### config.mk
export PLATFORM = ihp-sg13g2
export DESIGN_NAME = aes_ctr_stream
export DESIGN_NICKNAME = d
export VERILOG_FILES = /design/src/rtl/aes_ctr_stream.sv
export SDC_FILE = /design/constraint.sdc
export NUM_CORES = 1
export LEC_CHECK = 0
export BUFFER_PORTS_ARGS = -buffer_cell sg13g2_buf_2
export CAP_MARGIN = 20
export CORE_ASPECT_RATIO = 0.9
export CORE_MARGIN = 20
export CORE_UTILIZATION = 48
export DETAILED_ROUTE_END_ITERATION = 12
export PLACE_DENSITY = 0.82
export SYNTH_ARGS = -nofsm -noshare
export SYNTH_HDL_FRONTEND = slang
export SYNTH_SLANG_ARGS = --single-unit
### constraint.sdc
create_clock -name clk -period 1.6 [get_ports clk]
set_input_delay 0.16 -clock clk [delete_from_list [all_inputs] [get_ports clk]]
set_output_delay 0.16 -clock clk [all_outputs]
set_load 0.05 [all_outputs]
### src/rtl/aes_ctr_stream.sv
// AES-CTR streaming controller: drives one external AES block engine through a
// start/done handshake, prefetches keystream into a small FIFO, XORs plaintext beats.
module aes_ctr_stream #(
    parameter int CTR_WIDTH  = 32,
    parameter int FIFO_DEPTH = 2
) (
    input  logic         clk,
    input  logic         reset_n,
    input  logic         cfg_load,
    input  logic [127:0] key_in,
    input  logic [127:0] nonce_in,
    output logic [127:0] core_key,
    output logic         core_start,
    output logic [127:0] core_block,
    input  logic         core_done,
    input  logic [127:0] core_result,
    input  logic         s_valid,
    output logic         s_ready,
    input  logic [127:0] s_data,
    input  logic [15:0]  s_keep,
    input  logic         s_last,
    output logic         m_valid,
    input  logic         m_ready,
    output logic [127:0] m_data,
    output logic [15:0]  m_keep,
    output logic         m_last,
    output logic         busy,
    output logic         ctr_wrap
);

    localparam int PW = $clog2(FIFO_DEPTH);
    localparam int CW = PW + 1;
    localparam logic [CW-1:0] DEPTH_C = CW'(FIFO_DEPTH);
    // Only the low CTR_WIDTH bits of the counter block advance.
    localparam logic [127:0] LOW_MASK = (CTR_WIDTH >= 128) ? {128{1'b1}}
                                       : ((128'd1 << CTR_WIDTH) - 128'd1);

    localparam logic [1:0] ST_IDLE   = 2'd0;
    localparam logic [1:0] ST_ACTIVE = 2'd1;
    localparam logic [1:0] ST_FLUSH  = 2'd2;

    logic [1:0]    state_reg,   state_next;
    logic [127:0]  key_reg,     key_next;
    logic [127:0]  ctr_reg,     ctr_next;
    logic          wrap_reg,    wrap_next;
    logic          pending_reg, pending_next;
    logic          start_reg,   start_next;
    logic [127:0]  block_reg,   block_next;
    logic [CW-1:0] cnt_reg,     cnt_next;
    logic [PW-1:0] wr_ptr_reg,  wr_ptr_next;
    logic [PW-1:0] rd_ptr_reg,  rd_ptr_next;
    logic          m_valid_reg, m_valid_next;
    logic [127:0]  m_data_reg,  m_data_next;
    logic [15:0]   m_keep_reg,  m_keep_next;
    logic          m_last_reg,  m_last_next;

    logic [127:0] fifo_mem [FIFO_DEPTH];
    logic [127:0] ks;
    logic [127:0] ct_masked;
    logic         s_ready_int;
    logic         accept;
    logic         go_flush;
    logic         done_ok;
    logic         push;

    assign ks          = fifo_mem[rd_ptr_reg];
    assign s_ready_int = (state_reg == ST_ACTIVE) && (cnt_reg != '0) && (!m_valid_reg || m_ready);
    assign accept      = s_valid && s_ready_int;
    assign go_flush    = accept && s_last;
    // A done with nothing in flight (e.g. straddling a reset) is stale and ignored.
    assign done_ok     = core_done && pending_reg;
    assign push        = done_ok && (state_reg == ST_ACTIVE) && !go_flush;

    genvar gi;
    generate
        for (gi = 0; gi < 16; gi++) begin : g_byte
            assign ct_masked[8*gi +: 8] = s_keep[gi] ? (s_data[8*gi +: 8] ^ ks[8*gi +: 8]) : 8'h00;
        end
    endgenerate

    always_comb begin
        state_next   = state_reg;
        key_next     = key_reg;
        ctr_next     = ctr_reg;
        wrap_next    = wrap_reg;
        pending_next = pending_reg;
        start_next   = 1'b0;
        block_next   = block_reg;
        cnt_next     = cnt_reg;
        wr_ptr_next  = wr_ptr_reg;
        rd_ptr_next  = rd_ptr_reg;
        m_valid_next = m_valid_reg;
        m_data_next  = m_data_reg;
        m_keep_next  = m_keep_reg;
        m_last_next  = m_last_reg;

        if (done_ok) begin
            pending_next = 1'b0;
        end

        if (go_flush) begin
            cnt_next    = '0;
            wr_ptr_next = '0;
            rd_ptr_next = '0;
        end else begin
            if (push) begin
                wr_ptr_next = PW'(wr_ptr_reg + 1'b1);
            end
            if (accept) begin
                rd_ptr_next = PW'(rd_ptr_reg + 1'b1);
            end
            cnt_next = cnt_reg + CW'(push) - CW'(accept);
        end

        if (accept) begin
            m_valid_next = 1'b1;
            m_data_next  = ct_masked;
            m_keep_next  = s_keep;
            m_last_next  = s_last;
        end else if (m_ready) begin
            m_valid_next = 1'b0;
        end

        case (state_reg)
            ST_IDLE: begin
                if (cfg_load) begin
                    state_next  = ST_ACTIVE;
                    key_next    = key_in;
                    ctr_next    = nonce_in;
                    wrap_next   = 1'b0;
                    cnt_next    = '0;
                    wr_ptr_next = '0;
                    rd_ptr_next = '0;
                end
            end
            ST_ACTIVE: begin
                if (go_flush) begin
                    state_next = ST_FLUSH;
                end
            end
            ST_FLUSH: begin
                if (!pending_next && !m_valid_next) begin
                    state_next = ST_IDLE;
                end
            end
            default: state_next = ST_IDLE;
        endcase

        // Decide on next-cycle values so core_start follows cfg_load by one cycle
        // and can re-fire the cycle after core_done.
        if ((state_next == ST_ACTIVE) && !pending_next && (cnt_next < DEPTH_C) && !wrap_next) begin
            start_next   = 1'b1;
            pending_next = 1'b1;
            block_next   = ctr_next;
            wrap_next    = ((ctr_next & LOW_MASK) == LOW_MASK);
            ctr_next     = (ctr_next & ~LOW_MASK) | ((ctr_next + 128'd1) & LOW_MASK);
        end
    end

    always_ff @(posedge clk or negedge reset_n) begin
        if (!reset_n) begin
            state_reg   <= ST_IDLE;
            key_reg     <= '0;
            ctr_reg     <= '0;
            wrap_reg    <= 1'b0;
            pending_reg <= 1'b0;
            start_reg   <= 1'b0;
            block_reg   <= '0;
            cnt_reg     <= '0;
            wr_ptr_reg  <= '0;
            rd_ptr_reg  <= '0;
            m_valid_reg <= 1'b0;
            m_data_reg  <= '0;
            m_keep_reg  <= '0;
            m_last_reg  <= 1'b0;
        end else begin
            state_reg   <= state_next;
            key_reg     <= key_next;
            ctr_reg     <= ctr_next;
            wrap_reg    <= wrap_next;
            pending_reg <= pending_next;
            start_reg   <= start_next;
            block_reg   <= block_next;
            cnt_reg     <= cnt_next;
            wr_ptr_reg  <= wr_ptr_next;
            rd_ptr_reg  <= rd_ptr_next;
            m_valid_reg <= m_valid_next;
            m_data_reg  <= m_data_next;
            m_keep_reg  <= m_keep_next;
            m_last_reg  <= m_last_next;
        end
    end

    // Keystream storage carries no reset; occupancy is tracked by cnt_reg.
    always_ff @(posedge clk) begin
        if (push) begin
            fifo_mem[wr_ptr_reg] <= core_result;
        end
    end

    assign core_key   = key_reg;
    assign core_start = start_reg;
    assign core_block = block_reg;
    assign s_ready    = s_ready_int;
    assign m_valid    = m_valid_reg;
    assign m_data     = m_data_reg;
    assign m_keep     = m_keep_reg;
    assign m_last     = m_last_reg;
    assign busy       = (state_reg != ST_IDLE);
    assign ctr_wrap   = wrap_reg;

endmodule

==> flow_summary.json, run 1 <==
{
  "status": "complete, but fails checks",
  "violations": "fanout limit, setup timing",
  "overflow": 0,
  "synthSimpleGateAreaFrac_pct": 3.97,
  "grt_max_degree": 17,
  "grt_pass1_vias": 28231,
  "startpoint_type": "input port",
  "synthDistinctLibCells": 38,
  "dr.pass1.iters": 5,
  "floorplan.die.height_um": 383,
  "relSlewSlack_pct": 84.7,
  "dr_wl_metal3_mm": 78.3,
  "ys_warn_count": 1,
  "synth_commonest_cells": "795 x dfrbpq_1, 780 x mux2_1, 171 x xnor2_1, 135 x nor2_1, 134 x inv_1",
  "clock-sinks": 795,
  "cts_root_buf": "buf_16",
  "design_area_um2": 87700,
  "min_path_cells": 4,
  "die-area_um2": 161000,
  "die_x_um": 421,
  "crit_chain": "dlygate4sd3_1 -> buf_2 -> and4_1 -> and3_1 -> and2_1 -> a21o_1 -> buf_1 -> nand4_1 -> xnor2_1 -> mux2_1",
  "path_clk_slew_ns": 0.03,
  "crit_slowest_cell": "dlygate4sd3_1",
  "taps": 0,
  "crit_fanout": 6,
  "synth_xor_area_share_pct": 4.15,
  "initial_core_util_pct": 49.0,
  "port_buffers": 940,
  "largest_reg_flops": 256,
  "muxShareOfSynthArea_pct": 22.6,
  "synth_comb_area_leader": "multiplexers",
  "timing.rr.end": "core_block[75]",
  "numCtsBuffers": 117,
  "yosys.area.top_type": "dfrbpq_1",
  "ys_ff_latch": 795,
  "slowest_delay_ns": 0.40,
  "drt_iter0_markers": 2156,
  "h-tree-depth": 4,
  "worstMarginPinSlew_ns": 0.383,
  "ir_drop_uv": 11900,
  "rrSetupSlack_ns": -0.08,
  "leakagePower_uw": 3.46,
  "netlist.area_leader.share_pct": 62.2,
  "viasPerCell": 6.32,
  "drt_wl_total_mm": 187,
  "placed_cell_area_um2": 75100,
  "powerDensity_nw_per_um2": 1110,
  "hp-class": "in2reg",
  "crit_arrival_ns": 1.93,
  "path_buf_inv": 3,
  "critPathRequiredTime_ns": 1.85,
  "skew_ns": 0.0393,
  "synth_area_leaders": "dfrbpq_1 62%, mux2_1 23%, xnor2_1 4.0%, a22oi_1 2.3%, nor2_1 1.6%",
  "cp_num_cells": 10,
  "rr_worst_depth": 10,
  "drive_gt1_share_pct": 27.8,
  "drv_fanout": 1,
  "cts_buffer_depth": 3,
  "syn2layout_area_growth_pct": 40.0,
  "grtUsageTotal_pct": 14.0,
  "fmax_mhz": 596,
  "fillers": 4888,
  "cts_tree": "done",
  "synth-compound-area-share_pct": 2.97,
  "place_hpwl_mm": 125,
  "antenna_found_initial": 2,
  "layout_setup_ws_ns": -0.0778,
  "ant_nets": 0,
  "coreArea_um2": 128000,
  "wl_metal4_mm": 12.5,
  "drc_errors": 0,
  "io-pin-count": 941,
  "gp_congestion": 0.688,
  "grt_setup_unrepaired": "true",
  "vias": 28316,
  "syn-instance-count": 2527,
  "fin_crit_sh_pct": 105,
  "crit_start": "nonce_in[12]",
  "yosysMostFrequentCell": "dfrbpq_1",
  "fin_nets": 4999,
  "ys_seq_area_share_pct": 62.2,
  "setup_tns_ns": -1.28,
  "hold_violations": 0,
  "synth_area_per_cell_um2": 24.8,
  "synth_flop_cell": "dfrbpq_1",
  "r2r-start": "state_reg[0]",
  "routedWlPerCell_um": 41.8,
  "end_kind": "flip-flop",
  "report.final.setup_viol": 50,
  "wl_metal2_mm": 95.9,
  "hold_end": "rd_ptr_reg",
  "hold_slack_ns": 0.0705,
  "drv_cap": 0,
  "slew_violations": 0,
  "grt_pass1_wl_mm": 253,
  "critPathTopFamily": "buffers and inverters",
  "path_class": "in2reg",
  "hp-start": "s_last",
  "top_register": "fifo_mem",
  "fin_crit_ns": 1.68,
  "syn_area_um2": 62600,
  "clk_latency_ns": 0.38,
  "rows": 89
}
-- placed cells by master, fill, tap and decap left out, types with 2 or more instances in the layout --
cell	n
nor3_1	6
or3_1	2
dfrbpq_1	791
and3_1	9
tiehi	256
nand2_1	32
nor4_2	2
xnor2_1	171
nor2_2	3
xor2_1	8
a21oi_1	18
buf_1	251
and4_1	7
a22oi_1	132
buf_2	1021
buf_16	133
inv_1	134
dfrbpq_2	4
nand4_1	29
nor2_1	135
buf_4	19
antennanp	3
nand3_1	19
a21o_1	3
o21ai_1	22
buf_8	51
dlygate4sd3_1	392
and2_1	25
nand2b_1	4
nor2b_1	3
mux2_1	780
-- cell families after synthesis --
kind of cell | Yosys count
multiplexers | 780
XOR/XNOR | 179
other | 1
buffers and inverters | 309
AND/OR/NAND/NOR | 286
flip-flops | 795
AO/OA/AOI/OAI | 177
-- metrics by stage --
stage,power [uW],util (%),instances,setup slack [ns]
2_1_floorplan,65900,-,2782,0.000594
3_3_place_gp,75300,58.7,3935,-0.0182
3_5_place_dp,75900,58.7,3936,-0.0235
4_1_cts,94600,68.0,4432,-0.0143
5_1_grt,100000,68.6,4478,-0.0672
6_report,97300,68.6,4478,-0.0778
-- area by class of cell --
| cell class | count | area, um^2 | area share [%] |
|---|---|---|---|
| tie cells | 256 | 1860 | 2.12 |
| flip-flops and latches | 795 | 39000 | 44.4 |
| diodes | 3 | 16.3 | 0.0186 |
| multi-input cells | 1422 | 21100 | 24.1 |
| clock buffers | 130 | 5900 | 6.73 |
| inverters | 135 | 748 | 0.853 |
| repair buffers | 1737 | 19100 | 21.8 |
-- timing repair --
item                                    4_1_cts  5_1_grt
endpoints found under the setup margin        7       89
hold endpoints to repair                    504       37
hold buffers                                366       26
gates resized for setup                       2       22
setup buffers                                 0       17
pin swaps                                     0       13
-- worst max-delay path by stage --
stage	endpoint	slack (ns)
2_1_floorplan	core_block[100]	0.0006
3_3_place_gp	core_block[111]	-0.02
3_5_place_dp	ctr_reg[30]	-0.02
4_1_cts	core_block[68]	-0.01
5_1_grt	core_block[123]	-0.07
6_report	ctr_reg[20]	-0.08
-- where the power goes --
| group | total [uW] | switching, uW | internal (uW) |
|---|---|---|---|
| clock | 18100 | 6340 | 11800 |
| combinational | 34300 | 19300 | 15000 |
| sequential | 44800 | 4080 | 40700 |
-- per-layer routing --
metal	track usage, %	vias to the layer above	part of all wire [%]
Metal1	-	13051	-
Metal2	35.3	13856	51
Metal3	21.0	1359	42
Metal4	1.01	50	6.7
Metal5	0.128	-	0.25
-- worst reg2reg max path, stage by stage, from the launching register on --
cell and delay, ns:
dfrbpq_2 0.20, nor2b_2 0.11, and3_1 0.15, mux2_1 0.19, a221oi_1 0.15, buf_2 0.15
nand2_2 0.11, inv_8 0.07, buf_8 0.11, buf_4 0.12, mux2_1 0.21
Note: power is estimated with default switching activity, not from simulation.
==> run 2, diff against run 1 <==
--- a/config.mk
+++ b/config.mk
@@ -9,9 +9,9 @@
 export CAP_MARGIN = 20
 export CORE_ASPECT_RATIO = 0.9
 export CORE_MARGIN = 20
-export CORE_UTILIZATION = 48
+export CORE_UTILIZATION = 55
 export DETAILED_ROUTE_END_ITERATION = 12
-export PLACE_DENSITY = 0.82
+export PLACE_DENSITY = 0.88
 export SYNTH_ARGS = -nofsm -noshare
 export SYNTH_HDL_FRONTEND = slang
 export SYNTH_SLANG_ARGS = --single-unit
==> constraint.sdc (replaced) <==
create_clock -name clk -period 2.1 [get_ports clk]
set_input_delay 0.21 -clock clk [delete_from_list [all_inputs] [get_ports clk]]
set_output_delay 0.21 -clock clk [all_outputs]
set_load 0.05 [all_outputs]
==> run 2 against run 1 <==
  * The run ends with fanout limit unresolved
  * Via count grew 3.9%
  * Die area shrank 11%
  * Count of clock-buffer cells in the layout is the same
  * Design area shrank 3.0%
  * Critical endpoint is now ctr_reg[18]
==> flow_summary.json, run 2 (synthesis gave the netlist of run 1 again) <==
{
  "status": "complete, but fails checks",
  "violations": "fanout limit",
  "antenna_found_initial": 1,
  "vias": 29418,
  "end_kind": "flip-flop",
  "overflow": 0,
  "report.final.setup_viol": 0,
  "startpoint_type": "flip-flop",
  "viasPerCell": 6.78,
  "crit_fanout": 8,
  "pwr-share-comb_pct": 34.4,
  "rows": 83,
  "powerDensity_nw_per_um2": 865,
  "critPathRequiredTime_ns": 2.34,
  "fin_util_pct": 76.3,
  "coreArea_um2": 111000,
  "initial_core_util_pct": 56.2,
  "ir_drop_uv": 19800,
  "dr.pass1.iters": 5,
  "slowest_delay_ns": 0.22,
  "pwr-share-clk_pct": 18.9,
  "path_clk_slew_ns": 0.03,
  "clock-sinks": 795,
  "hp-class": "in2reg",
  "numCtsBuffers": 117,
  "crit_start": "state_reg[0]",
  "power.switching_uw": 23100,
  "design_area_um2": 85100,
  "clk_latency_ns": 0.36,
  "drv_fanout": 1,
  "path_buf_inv": 3,
  "slew_violations": 0,
  "port_buffers": 940,
  "worstMarginPinSlew_ns": 0.342,
  "final_common_cell": "buf_2",
  "crit_arrival_ns": 2.26,
  "leakagePower_uw": 2.57,
  "cts_buffer_depth": 3,
  "swShare_pct": 31.4,
  "fin_nets": 4862,
  "skew_ns": 0.0223,
  "min_path_cells": 2,
  "gp_congestion": 0.634,
  "mostFrequentLayoutCells": "975 x buf_2, 795 x dfrbpq_1, 780 x mux2_1",
  "diodes": 0,
  "io-pin-count": 941,
  "placed_cell_area_um2": 73900,
  "rr_worst_depth": 10,
  "routedWlPerCell_um": 45.1,
  "ant_nets": 0,
  "die_x_um": 396,
  "syn2layout_area_growth_pct": 35.8,
  "r2r-start": "state_reg[0]",
  "p_seq_share_pct": 46.7,
  "fin_crit_ns": 2.02,
  "taps": 0,
  "hp-start": "core_result[33]",
  "fmax_mhz": 495,
  "hold_violations": 0,
  "relSlewSlack_pct": 86.3,
  "grtUsageTotal_pct": 14.9,
  "top_register": "fifo_mem",
  "crit_slowest_cell": "a221oi_1",
  "h-tree-depth": 4,
  "drv_cap": 0,
  "drt_iter0_markers": 2631,
  "place_hpwl_mm": 124,
  "cp_num_cells": 10,
  "crit_chain": "nor2b_2 -> and3_1 -> mux2_1 -> a221oi_1 -> buf_2 -> buf_1 -> buf_2 -> nand4_1 -> xnor2_1 -> mux2_1",
  "grt_max_degree": 17,
  "largest_reg_flops": 256,
  "drive_gt1_share_pct": 26.1,
  "path_class": "reg2reg",
  "fin_crit_sh_pct": 96.2,
  "cts_tree": "done",
  "grt_pass1_wl_mm": 238,
  "drt_wl_total_mm": 196,
  "grt_pass1_vias": 26543,
  "floorplan.die.height_um": 360,
  "die-area_um2": 142000,
  "cts_root_buf": "buf_16",
  "critPathTopFamily": "simple AND/OR/NAND/NOR gates",
  "drc_errors": 0,
  "power.internal_uw": 50400
}
run 2: cell type report:
class,count,area [um^2]
inverters,135,740
repair buffers,1600,16500
tie cells,256,1860
fillers,3554,26400
clock buffers,130,5900
multi-input cells,1422,21100
flip-flops and latches,795,38900
run 2: what timing repair did:
item,CTS,global route
endpoints found under the setup margin,0,8
hold endpoints to repair,98,323
setup buffers,0,2
gates resized for setup,0,2
hold buffers,96,227
run 2: layer usage:
| metal | global-route usage [%] | up-vias | routed length [um] |
|---|---|---|---|
| Metal3 | 23.3 | 1925 | 79700 |
| Metal5 | 0.118 | - | 1100 |
| Metal2 | 36.7 | 14674 | 98400 |
| Metal4 | 0.841 | 75 | 16400 |
| Metal1 | - | 12744 | - |
run 2: power groups by stage:
| stage | Sequential (uW) | Combinational [uW] | Clock, uW |
|---|---|---|---|
| after floorplan | 38900 | 11300 | 0 |
| after global placement | 33500 | 22900 | 0 |
| after detailed placement | 33800 | 23300 | 0 |
| after CTS | 33800 | 23800 | 13500 |
| after global routing | 34700 | 26300 | 14300 |
| final | 34400 | 25300 | 13900 |
run 2: through the flow:
stage	setup WS, ns	total power (uW)	std cells	hold WS, ns	TNS (ns)
3_5_place_dp	0.0720	57000	3883	0.275	0
5_1_grt	-0.00123	75300	4338	-0.0259	-0.00123
2_1_floorplan	0.449	50200	2782	0.299	0
4_1_cts	0.134	71100	4109	0.0000893	0
3_3_place_gp	0.108	56400	3881	0.273	0
6_report	0.0796	73500	4338	0.0720	0
run 2: final timing paths:
path | endpoint | slack (ns)
hold / removal | fifo_mem[0][33] | 0.07
setup reg to reg | ctr_reg[18] | 0.08
min in group asynchronous | ctr_reg[19] | 0.29
setup / recovery | ctr_reg[18] | 0.08
hold reg to reg | core_block[11] | 0.29
max in group asynchronous | ctr_reg[94] | 0.99
==> run 3, diff against run 2 <==
==> config.mk (replaced) <==
export PLATFORM = ihp-sg13g2
export DESIGN_NAME = aes_ctr_stream
export DESIGN_NICKNAME = d
export VERILOG_FILES = /design/src/rtl/aes_ctr_stream.sv
export SDC_FILE = /design/constraint.sdc
export NUM_CORES = 1
export LEC_CHECK = 0
export CAP_MARGIN = 20
export CORE_MARGIN = 20
export CORE_UTILIZATION = 55
export DETAILED_ROUTE_END_ITERATION = 12
export DONT_BUFFER_PORTS = 1
export PLACE_DENSITY = 0.78
export SYNTH_ARGS = -nofsm -noshare
export SYNTH_HDL_FRONTEND = slang
export SYNTH_SLANG_ARGS = --single-unit
==> run 3 against run 2 <==
  * Clock power about the same
  * First-iteration DRC count down 32%
  * Register-to-register slack worse by 0.05 ns
  * The run still ends with fanout limit unresolved
  * Highest routed layer unchanged
  * Hold slack worse by 0.034 ns
  * Critical endpoint is now core_block[112]
  * Largest cell class unchanged
  * Final cell count down 22%
  * Global-route usage down 1.0 points
  * Sequential cell count unchanged
  * Sequential share of layout area up 4.5 points
==> flow_summary.json, run 3 (synthesis gave the netlist of run 1 again) <==
{
  "hp-start": "s_last",
  "skew_ns": 0.0445,
  "fin_nets": 3925,
  "initial_core_util_pct": 55.9,
  "fmax_mhz": 482,
  "postCtsSetupBuffers": 0,
  "drc_errors": 0,
  "end_kind": "flip-flop",
  "drv_fanout": 3,
  "antenna_found_initial": 3,
  "place_hpwl_mm": 111,
  "coreArea_um2": 112000,
  "worstMarginPinSlew_ns": 1.65,
  "gp_congestion": 0.677,
  "fin_crit_sh_pct": 98.7,
  "clock-sinks": 795,
  "top_register": "fifo_mem",
  "ant_nets": 0,
  "io-pin-count": 941,
  "taps": 0,
  "port_buffers": 0,
  "syn2layout_area_growth_pct": 23.8,
  "wl_metal2_mm": 83.9,
  "drv_cap": 0,
  "grtUsageTotal_pct": 13.9,
  "grt_pass1_vias": 24021,
  "r2r-start": "state_reg[0]",
  "cts_tree": "done",
  "leakagePower_uw": 2.97,
  "crit_fanout": 8,
  "hold_violations": 0,
  "violations": "fanout limit",
  "path_clk_slew_ns": 0.03,
  "floorplan.die.height_um": 377,
  "dr.pass1.iters": 5,
  "die-area_um2": 142000,
  "fin_crit_ns": 2.07,
  "wl_metal4_mm": 7.23,
  "critPathRequiredTime_ns": 2.33,
  "drive_gt1_share_pct": 5.44,
  "cts_buffer_depth": 3,
  "drt_wl_total_mm": 163,
  "vias": 23614,
  "grt_pass1_wl_mm": 221,
  "dr_wl_metal3_mm": 71.7,
  "startpoint_type": "flip-flop",
  "mostFrequentLayoutCells": "795 x dfrbpq_1, 780 x mux2_1, 424 x dlygate4sd3_1",
  "numCtsBuffers": 117,
  "crit_arrival_ns": 2.31,
  "ir_drop_uv": 16700,
  "setup_tns_ns": 0,
  "viasPerCell": 6.94,
  "fin_util_pct": 69.2,
  "powerDensity_nw_per_um2": 900,
  "die_x_um": 377,
  "final_common_cell": "dfrbpq_1",
  "report.final.setup_viol": 0,
  "h-tree-depth": 4,
  "relSlewSlack_pct": 34.4,
  "hp-class": "in2reg",
  "routedWlPerCell_um": 47.8,
  "crit_start": "state_reg[0]",
  "largest_reg_flops": 256,
  "status": "complete, but fails checks",
  "clk_latency_ns": 0.38,
  "drt_iter0_markers": 1790,
  "cts_root_buf": "buf_16",
  "overflow": 0,
  "rows": 88,
  "slew_violations": 0,
  "grt_max_degree": 540,
  "path_class": "reg2reg",
  "routed.top_layer": "Metal5"
}
run 3: cell count changes in the layout (fill, tap and decap cells not counted), sizes merged:
cell and change:
antennanp +4, dlygate4sd3 +101, buf -1038
run 3: metrics by stage:
step           hold slack (ns)  cells  worst slack [ns]  cell area (um^2)  power, uW
2_1_floorplan            0.299   2782             0.449             64500      50200
3_3_place_gp             0.308   2829             0.246             64500      53400
3_5_place_dp             0.309   2830             0.140             64500      54100
4_1_cts                0.00188   3371             0.153             77100      68300
5_1_grt                0.00148   3401           -0.0303             77500      71800
6_report                0.0376   3405            0.0273             77500      69800
run 3: area by class of cell:
cell class	count	area [um^2]
Multi-Input combinational cell	1422	21100
Tie cell	256	1860
Inverter	135	740
Timing Repair Buffer	663	8950
Antenna cell	4	21.8
Sequential cell	795	38900
Clock buffer	130	5900
Fill cell	4124	34600
run 3: power breakdown:
part           switching [uW]  internal (uW)
Sequential              10100          31100
Clock                    4760           8980
Combinational            6460           8400
Total                   21300          48500
run 3: path summary, 6_finish.rpt:
| kind | slack, ns | depth (start not counted) | endpoint |
|---|---|---|---|
| setup / recovery | 0.03 | 9 | core_block[112] |
| hold / removal | 0.04 | 3 | rd_ptr_reg |
| setup reg to reg | 0.03 | 9 | core_block[112] |
| hold reg to reg | 0.31 | 1 | fifo_mem[1][76] |
| max in group asynchronous | 0.72 | 1 | m_data[73] |
| min in group asynchronous | 0.48 | 1 | core_block[33] |
run 3: repair_timing:
action	4_1_cts	5_1_grt
endpoints found under the setup margin	0	202
resized for setup	0	1
hold buffers	411	13
hold endpoints to repair	703	25
run 3: routing by layer:
metal | vias to the layer above | GRT usage [%]
Metal4 | 8 | 0.616
Metal2 | 11868 | 34.3
Metal3 | 868 | 21.9
Metal5 | - | 0
Metal1 | 10870 | -
run 3: worst max-delay path, stage by stage, from the launching register on:
cell	delay (ns)
dfrbpq_1	0.22
nor2b_2	0.17
and3_1	0.21
mux2_1	0.19
a221oi_1	0.28
nand2_2	0.12
inv_4	0.11
buf_1	0.16
buf_1	0.27
mux2_1	0.24
